==> src/rtl/uart_tx_fifo_ctrl.sv <==
// uart_tx_fifo_ctrl: transmit byte FIFO plus frame launcher for the UART transmitter.
// Buffers host bytes, pops one per frame, holds tx_data and frame config stable
// until tx_done, and aborts a frame through a watchdog if tx_done never arrives.
module uart_tx_fifo_ctrl #(
  parameter int unsigned DEPTH      = 16,
  parameter int unsigned GAP_CYCLES = 0,
  parameter int unsigned TIMEOUT    = 32
) (
  input  logic                       tx_clk,
  input  logic                       rst,
  input  logic [7:0]                 in_data,
  input  logic                       in_valid,
  output logic                       in_ready,
  input  logic [3:0]                 cfg_length,
  input  logic                       cfg_parity_type,
  input  logic                       cfg_parity_en,
  input  logic                       cfg_stop2,
  input  logic                       clr_err,
  input  logic                       tx_done,
  output logic                       tx_start,
  output logic [7:0]                 tx_data,
  output logic [3:0]                 length,
  output logic                       parity_type,
  output logic                       parity_en,
  output logic                       stop2,
  output logic [$clog2(DEPTH):0]     fifo_level,
  output logic                       busy,
  output logic                       err_timeout
);

  localparam int unsigned AW = $clog2(DEPTH);
  localparam int unsigned LW = AW + 1;
  localparam int unsigned WW = $clog2(TIMEOUT);
  localparam int unsigned GW = (GAP_CYCLES > 1) ? $clog2(GAP_CYCLES) : 1;

  typedef enum logic [1:0] {
    IDLE   = 2'd0,
    LAUNCH = 2'd1,
    BUSY   = 2'd2,
    GAP    = 2'd3
  } state_e;

  state_e          state_q;
  logic [7:0]      mem_q [DEPTH];
  logic [AW-1:0]   wr_ptr_q;
  logic [AW-1:0]   rd_ptr_q;
  logic [LW-1:0]   level_q;
  logic [LW-1:0]   level_d;
  logic            in_ready_q;
  logic            tx_start_q;
  logic [7:0]      tx_data_q;
  logic [3:0]      length_q;
  logic            parity_type_q;
  logic            parity_en_q;
  logic            stop2_q;
  logic            busy_q;
  logic            err_q;
  logic [WW-1:0]   wd_q;
  logic [GW-1:0]   gap_q;

  logic            push_c;
  logic            pop_c;
  logic [3:0]      length_san_c;

  // Handshake and pop qualification; a full FIFO refuses pushes regardless of a same-cycle pop.
  assign push_c       = in_valid && in_ready_q;
  assign pop_c        = (state_q == IDLE) && (level_q != '0);
  assign level_d      = level_q + LW'(push_c) - LW'(pop_c);
  assign length_san_c = ((cfg_length >= 4'd5) && (cfg_length <= 4'd8)) ? cfg_length : 4'd8;

  // Byte storage; contents need no reset since the pointers define validity.
  always_ff @(posedge tx_clk) begin
    if (push_c) begin
      mem_q[wr_ptr_q] <= in_data;
    end
  end

  // FIFO pointers, occupancy and registered ready.
  always_ff @(posedge tx_clk or posedge rst) begin
    if (rst) begin
      wr_ptr_q   <= '0;
      rd_ptr_q   <= '0;
      level_q    <= '0;
      in_ready_q <= 1'b1;
    end else begin
      if (push_c) begin
        wr_ptr_q <= wr_ptr_q + AW'(1);
      end
      if (pop_c) begin
        rd_ptr_q <= rd_ptr_q + AW'(1);
      end
      level_q    <= level_d;
      in_ready_q <= (level_d != LW'(DEPTH));
    end
  end

  // Frame launcher FSM with watchdog, inter-frame gap and latched frame config.
  always_ff @(posedge tx_clk or posedge rst) begin
    if (rst) begin
      state_q       <= IDLE;
      tx_start_q    <= 1'b0;
      tx_data_q     <= 8'h00;
      length_q      <= 4'd8;
      parity_type_q <= 1'b0;
      parity_en_q   <= 1'b0;
      stop2_q       <= 1'b0;
      busy_q        <= 1'b0;
      err_q         <= 1'b0;
      wd_q          <= '0;
      gap_q         <= '0;
    end else begin
      // Clear first so a timeout later in this block takes precedence.
      if (clr_err) begin
        err_q <= 1'b0;
      end
      case (state_q)
        IDLE: begin
          if (pop_c) begin
            state_q       <= LAUNCH;
            busy_q        <= 1'b1;
            tx_start_q    <= 1'b1;
            tx_data_q     <= mem_q[rd_ptr_q];
            length_q      <= length_san_c;
            parity_type_q <= cfg_parity_type;
            parity_en_q   <= cfg_parity_en;
            stop2_q       <= cfg_stop2;
          end
        end
        LAUNCH: begin
          state_q    <= BUSY;
          tx_start_q <= 1'b0;
          wd_q       <= '0;
        end
        BUSY: begin
          if (tx_done) begin
            if (GAP_CYCLES > 0) begin
              state_q <= GAP;
              gap_q   <= '0;
            end else begin
              state_q <= IDLE;
              busy_q  <= 1'b0;
            end
          end else if (wd_q == WW'(TIMEOUT - 1)) begin
            // Transmitter hung: drop the byte and flag it.
            state_q <= IDLE;
            busy_q  <= 1'b0;
            err_q   <= 1'b1;
          end else begin
            wd_q <= wd_q + WW'(1);
          end
        end
        GAP: begin
          if (gap_q == GW'(GAP_CYCLES - 1)) begin
            state_q <= IDLE;
            busy_q  <= 1'b0;
          end else begin
            gap_q <= gap_q + GW'(1);
          end
        end
        default: begin
          state_q <= IDLE;
          busy_q  <= 1'b0;
        end
      endcase
    end
  end

  assign in_ready    = in_ready_q;
  assign tx_start    = tx_start_q;
  assign tx_data     = tx_data_q;
  assign length      = length_q;
  assign parity_type = parity_type_q;
  assign parity_en   = parity_en_q;
  assign stop2       = stop2_q;
  assign fifo_level  = level_q;
  assign busy        = busy_q;
  assign err_timeout = err_q;

endmodule

==> config.mk <==
export PLATFORM = ihp-sg13g2
export DESIGN_NAME = uart_tx_fifo_ctrl
export DESIGN_NICKNAME = d
export VERILOG_FILES = /design/src/rtl/uart_tx_fifo_ctrl.sv
export SDC_FILE = /design/constraint.sdc
export NUM_CORES = 1
export LEC_CHECK = 0
export BUFFER_PORTS_ARGS = -buffer_cell sg13g2_buf_4
export CAP_MARGIN = 20
export CORE_MARGIN = 22
export CORE_UTILIZATION = 30
export CTS_CLUSTER_DIAMETER = 60
export DETAILED_ROUTE_END_ITERATION = 8
export GPL_TIMING_DRIVEN = 0
export PLACE_DENSITY = 0.45
export SLEW_MARGIN = 20
export SYNTH_ARGS = -nofsm -noshare
export SYNTH_HDL_FRONTEND = slang
export SYNTH_SLANG_ARGS = --single-unit
==> constraint.sdc <==
create_clock -name tx_clk -period 1 [get_ports tx_clk]
set_clock_uncertainty 0.05 [all_clocks]
set_input_delay 0.1 -clock tx_clk [delete_from_list [all_inputs] [get_ports tx_clk]]
set_output_delay 0.1 -clock tx_clk [all_outputs]
set_load 0.01 [all_outputs]
==> results.md, run 1 <==
- Initial antenna violation count: 0
- Final Wtd Congestion: 0.526
- Slew headroom: 89.2%
- Reg-to-reg setup timing slack: -250 ps
- Slowest CP cell: dfrbpq_1
- Vias: 5210
- WP data arrival: 1430 ps
- Clk buf depth: 3
- Status: finished, violations left
- Ys flop type: dfrbpq_1
- Synth warn: 1
- Crit path launch type: register
- Vias in the first global route: 5635
- Setup ws final: -251 ps
- DRT Wirelength: 31100 um
- Max cap viols: 0
- Total gr overflow: 0
- Effective utilization at floorplan: 30.4%
- # setup viols final: 152
- Leakage: 1900 nW
- Peak supply drop: 39.5 mV
- Max FO, Critical Path: 6
- PortBufs: 35
- Starting DRC count in detailed routing: 188
- Detail Route Metal4 WL: 526 um
- RSZ-0062 raised after global routing: true
- Final nets: 898
- Chip height: 262 um
- Tcrit/Tclk final: 125%
- Setup_tns: -18630 ps
- Insertion delay to the later sink of the worst-skew pair: 370 ps
- Post-DP HPWL: 21500 um
- Vias per cell: 5.89
- Avg WL per Cell: 35.2 um
- Placed Area: 16000 sq um
- Period minus WS final: 1250 ps
- Synth unique cells: 34
- Post-synthesis sequential area ratio: 57.7%
- Slew @ Worst Pin: 270 ps
- CP max stage delay: 250 ps
- Max Freq: 799 MHz
- Chip Width: 262 um
- Req. time, crit path: 1180 ps
- Flops & latches, synth: 168
- DR WL Metal3: 14100 um
- Hold Violations, Final: 0
- First-pass GRT wire length: 45700 um
- CTS sink cnt: 168
- Synthesized area: 14300 sq um
- Clk root buf: buf_8
- Failing checks: fanout limit, setup timing
- Cells after synthesis: 582
- Number of remaining DRC errors: 0
- Crit. End Element: register
- DRT Pass-1 Iters: 4
- Worst hold path class: input port to async pin
- Reg2reg end: in_ready
- CTS tree: done
- DRT Metal2 WL: 16500 um
- Pre-CTS WS: -1280 ps
- # rows: 57
- Area Overhead vs Synth: 32.9%
- All-Layer GR Usage: 6.11%
- H-tree depth: 5
- Tap Count: 0
- Post-Layout Inst Area: 19000 sq um
- Core area: 47000 sq um
- Critical path cell sequence: or2_1 -> buf_8 -> buf_2 -> nand3_1 -> a221oi_1 -> o21ai_1 -> a22oi_1
- Die footprint: 68700 sq um
- TritonCTS Buffers: 49
- Critical path class: register to register
- Fill cell count: 2788
- I/O Pins: 44
- Worst reg2reg path startpoint: state_q[0]
- Cell Pwr Density: 1650 nW/um^2
- Final Slew Violations: 0
- Largest net degree at the start of global routing: 17
- Share of layout cells above drive strength 1: 22.7%
- Pins over their fanout limit: 1
- Reg clk slew, reported paths: 30 ps
- Syn Area/Cell: 24.5 sq um
- Diodes inserted: 0
- FF-to-FF path depth: 7
- Antenna viol nets, final: 0
## kinds of logic (layout without fill, tap and decap cells)
family          after synthesis  count (layout)  share of synthesized area [%]
simple gates                 95              95                           5.97
other cells                   1             128                         0.0509
compound gates               67              67                           4.89
xor+xnor                     12              12                           1.22
buf+inv                      75             251                           5.37
flops                       168             168                           57.7
mux                         164             164                           24.8
## Yosys cell counts (2+ instances only)
| master | n | area [sq um] |
|---|---|---|
| dfrbpq_1 | 168 | 8230 |
| mux2_1 | 136 | 2470 |
| mux4_1 | 28 | 1070 |
| o21ai_1 | 24 | 218 |
| buf_2 | 23 | 209 |
| buf_1 | 21 | 152 |
| nor2_1 | 19 | 138 |
| a22oi_1 | 18 | 195 |
| nand2_1 | 14 | 102 |
| nand2b_1 | 14 | 127 |
| buf_4 | 12 | 174 |
| inv_1 | 12 | 65.3 |
| a21oi_1 | 11 | 99.8 |
| nand3_1 | 11 | 99.8 |
| nor2b_1 | 11 | 99.8 |
| xnor2_1 | 11 | 160 |
| a21o_1 | 10 | 127 |
| buf_8 | 7 | 165 |
| and2_1 | 4 | 36.3 |
| nor3_1 | 4 | 36.3 |
| a221oi_1 | 3 | 43.5 |
| nor4_1 | 3 | 32.7 |
| or2_1 | 3 | 27.2 |
| and4_1 | 2 | 29.0 |
| nand3b_1 | 2 | 25.4 |
| nand4_1 | 2 | 21.8 |
| nor2_2 | 2 | 21.8 |
## power by group
group	total, W	switching [W]	internal [W]
combinational	0.00978	0.00387	0.00591
clock	0.00702	0.00224	0.00478
sequential	0.0146	0.00116	0.0134
total	0.0314	0.00726	0.0241
## state kept, by name, indices dropped and copies added (netlist names)
name and cells:
fifo_level 5, length 4, parity_type 1, busy 1
in_ready 1, stop2 1, tx_start 1, err_timeout 1
state_q 2, wr_ptr_q 4, rd_ptr_q 4, tx_data 8
gap_q 1, parity_en 1, mem_q 128, wd_q 5
## worst max path at each step
stage                        from            end
finish                 state_q[0]       in_ready
global route           state_q[0]       in_ready
CTS                   rd_ptr_q[1]     tx_data[6]
detailed placement    rd_ptr_q[1]     tx_data[6]
global placement      rd_ptr_q[0]     tx_data[6]
floorplan           fifo_level[0]  fifo_level[4]
## routing by layer
layer / part of all wire, % / vias to the layer above / global-route usage, %
Metal1: - / 2708 / -
Metal2: 53 / 2425 / 14.7
Metal5: 0.055 / - / 0
Metal4: 1.7 / 4 / 0.209
Metal3: 45 / 73 / 10.0
## critical path: cells and delay by family, from the launching register on
kind	cells	cell delay [ps]
AO/OA/AOI/OAI	3	370
buffers and inverters	2	180
flip-flops	1	250
AND/OR/NAND/NOR	2	280
## stage by stage
stage	hold WS, ps	cells	power, W	utilization, %
3_3_place_gp	225	744	0.0226	33.7
5_1_grt	12.1	885	0.0328	40.4
6_report	10.8	885	0.0314	40.4
4_1_cts	11.0	869	0.0314	40.0
3_5_place_dp	227	774	0.0229	34.1
2_1_floorplan	149	709	0.0202	-
## placed cells by master, fill, tap and decap left out, types with 19 or more instances in the layout
| cell | netlist | routed |
|---|---|---|
| mux4_1 | 28 | 28 |
| inv_1 | 12 | 19 |
| buf_1 | 21 | 61 |
| buf_16 | 0 | 24 |
| dfrbpq_1 | 168 | 161 |
| o21ai_1 | 24 | 24 |
| tiehi | 1 | 128 |
| buf_4 | 12 | 47 |
| mux2_1 | 136 | 136 |
| buf_8 | 7 | 70 |
## final cells by class
cell class	instances	area, sq um	share of cell area (%)
Timing Repair Buffer	127	1810	9.55
Clock buffer	50	1510	7.98
Inverter	12	67.1	0.354
Buffer	54	929	4.90
Tie cell	128	929	4.90
Clock inverter	8	43.5	0.230
Multi-Input combinational cell	338	5420	28.6
Sequential cell	168	8240	43.5
## repair_timing
item / CTS / global route
endpoints found under the setup margin: 171 / 159
gates cloned: 0 / 0
hold buffers: 17 / 0
hold endpoints to repair: 51 / 0
pin swaps: 31 / 22
setup buffers: 26 / 20
gates resized for setup: 103 / 19
No activity file was read; power rests on OpenSTA's default activity.
==> inputs of run 2 (changes only) <==
GPL_TIMING_DRIVEN = not set   (was 0)
PLACE_DENSITY = 0.43   (was 0.45)
clock period = 1.5 ns   (was 1 ns; I/O delays follow)
==> run 2 against run 1 <==
  * The flow finishes with violations (fanout limit)
  * Combinational power down 50%
  * Flip-flop and latch count unchanged
  * Global-route usage down 0.47 points
  * Critical path type unchanged
  * Cell count down 5.5%
  * Via count down 5.5%
  * Routed wire length down 9.0%
  * Fmax down 9.6%
  * Die area unchanged
  * Non-clock buffer count down 48
==> results.md, run 2 (synthesis gave the netlist of run 1 again) <==
- Status: finished, violations left
- Failing checks: fanout limit
- Final Wtd Congestion: 0.516
- Starting DRC count in detailed routing: 151
- Detail Route Metal4 WL: 105 um
- Tcrit/Tclk final: 92.2%
- Avg WL per Cell: 33.9 um
- Total power after layout: 0.0194 W
- H-tree depth: 5
- Register with the most flip-flops: mem_q
- Placed cells: 762
- CTS tree: done
- Tap Count: 0
- Critical path cell sequence: or2_1 -> buf_1 -> nor2_2 -> nand3_1 -> dlygate4sd3_1 -> o21ai_1
- Max FFs per register: 128
- Reg clk slew, reported paths: 30 ps
- Cell Pwr Density: 1100 nW/um^2
- Period minus WS final: 1380 ps
- Largest net degree at the start of global routing: 17
- Max cap viols: 0
- First-pass GRT wire length: 42500 um
- Pins over their fanout limit: 1
- Diodes inserted: 0
- Initial antenna violation count: 0
- DRT Wirelength: 28300 um
- Most common cell after layout, fill and taps aside: dfrbpq_1
- Final core utilization: 37.4%
- Insertion delay to the later sink of the worst-skew pair: 370 ps
- Slowest CP cell: dlygate4sd3_1
- Total gr overflow: 0
- Vias: 4921
- Antenna viol nets, final: 0
- DRT Pass-1 Iters: 6
- Slew headroom: 88.9%
- Chip height: 262 um
- Worst hold path class: input port to register
- Critical path class: register to register
- Core area: 47000 sq um
- TritonCTS Buffers: 49
- All-Layer GR Usage: 5.64%
- Max Freq: 723 MHz
- CTS sink cnt: 168
- I/O Pins: 44
- # setup viols final: 0
- Vias in the first global route: 5481
- Clk root buf: buf_8
- Slew @ Worst Pin: 277 ps
- DRT Metal2 WL: 14100 um
- Worst hold margin: 32.2 ps
- Die footprint: 68700 sq um
- DR WL Metal3: 14100 um
- Leakage: 1960 nW
- Vias per cell: 5.89
- Hold Violations, Final: 0
- RSZ-0062 raised after global routing: false
- Max FO, Critical Path: 7
- Peak supply drop: 7.03 mV
- # rows: 57
- CP max stage delay: 400 ps
- WP data arrival: 1570 ps
- Effective utilization at floorplan: 30.4%
- Final Slew Violations: 0
- Cell Count, Final, Fillers Out: 836
- Post-DP HPWL: 20100 um
- PortBufs: 43
- Clk buf depth: 3
- Number of remaining DRC errors: 0
- Setup_tns: 0 ps
- Chip Width: 262 um
- Share of layout cells above drive strength 1: 14.5%
- Crit path launch type: register
- Final nets: 850
- Req. time, crit path: 1690 ps
- Crit. End Element: register
- Commonest non-fill, non-tap cells in the layout: dfrbpq_1 (168), mux2_1 (136), tiehi (128)
- CTS resizes: 0
- Top sig layer: Metal4
- Area Overhead vs Synth: 23.1%
==> run 2: through the flow <==
| stage | worst slack (ps) | cell area (sq um) |
|---|---|---|
| 6_report | 117 | 17600 |
| 4_1_cts | 46.5 | 17500 |
| 2_1_floorplan | 396 | 15200 |
| 5_1_grt | 17.6 | 17600 |
| 3_5_place_dp | 117 | 15800 |
| 3_3_place_gp | 155 | 15800 |
==> run 2: per-layer routing <==
layer,vias to the layer above,track usage (%)
Metal1,2602,-
Metal2,2299,12.7
Metal3,20,10.1
Metal4,0,0
Metal5,-,0
==> run 2: final cells by class <==
class	count	area, sq um
multi-input combinational	338	5260
timing repair buffer	133	1530
clock inverter	8	43.5
inverter	12	65.3
clock buffer	49	1500
sequential	168	8230
tie	128	929
fill	2872	29400
==> run 2: worst max-delay path: cells and delay by family, from the launching register on <==
family | cells | cell delay (ps)
simple gates | 3 | 390
compound gates | 1 | 60
flops | 1 | 210
buf+inv | 2 | 540
==> run 2: path summary, 6_finish.rpt <==
path                               startpoint           to  slack (ps)  cells past startpoint
worst max-delay path               state_q[0]    length[0]         120                      6
worst min-delay path            cfg_length[3]    length[3]          30                      5
worst min register to register     tx_data[1]   tx_data[1]         240                      2
min in group asynchronous                 rst  wr_ptr_q[1]          50                      2
max in group asynchronous                 rst    parity_en         950                      4
worst max register to register     state_q[0]    length[0]         120                      6
==> run 2: report_power, final <==
group	total, W	switching (W)	internal, W
sequential	0.00976	0.000841	0.00892
combinational	0.00493	0.00202	0.00291
clock	0.00466	0.00148	0.00318
==> run 2: what timing repair did <==
item / in CTS / in global routing
hold buffers: 15 / 0
setup buffers: 0 / 2
setup endpoints to repair: 0 / 2
hold endpoints to repair: 22 / 0
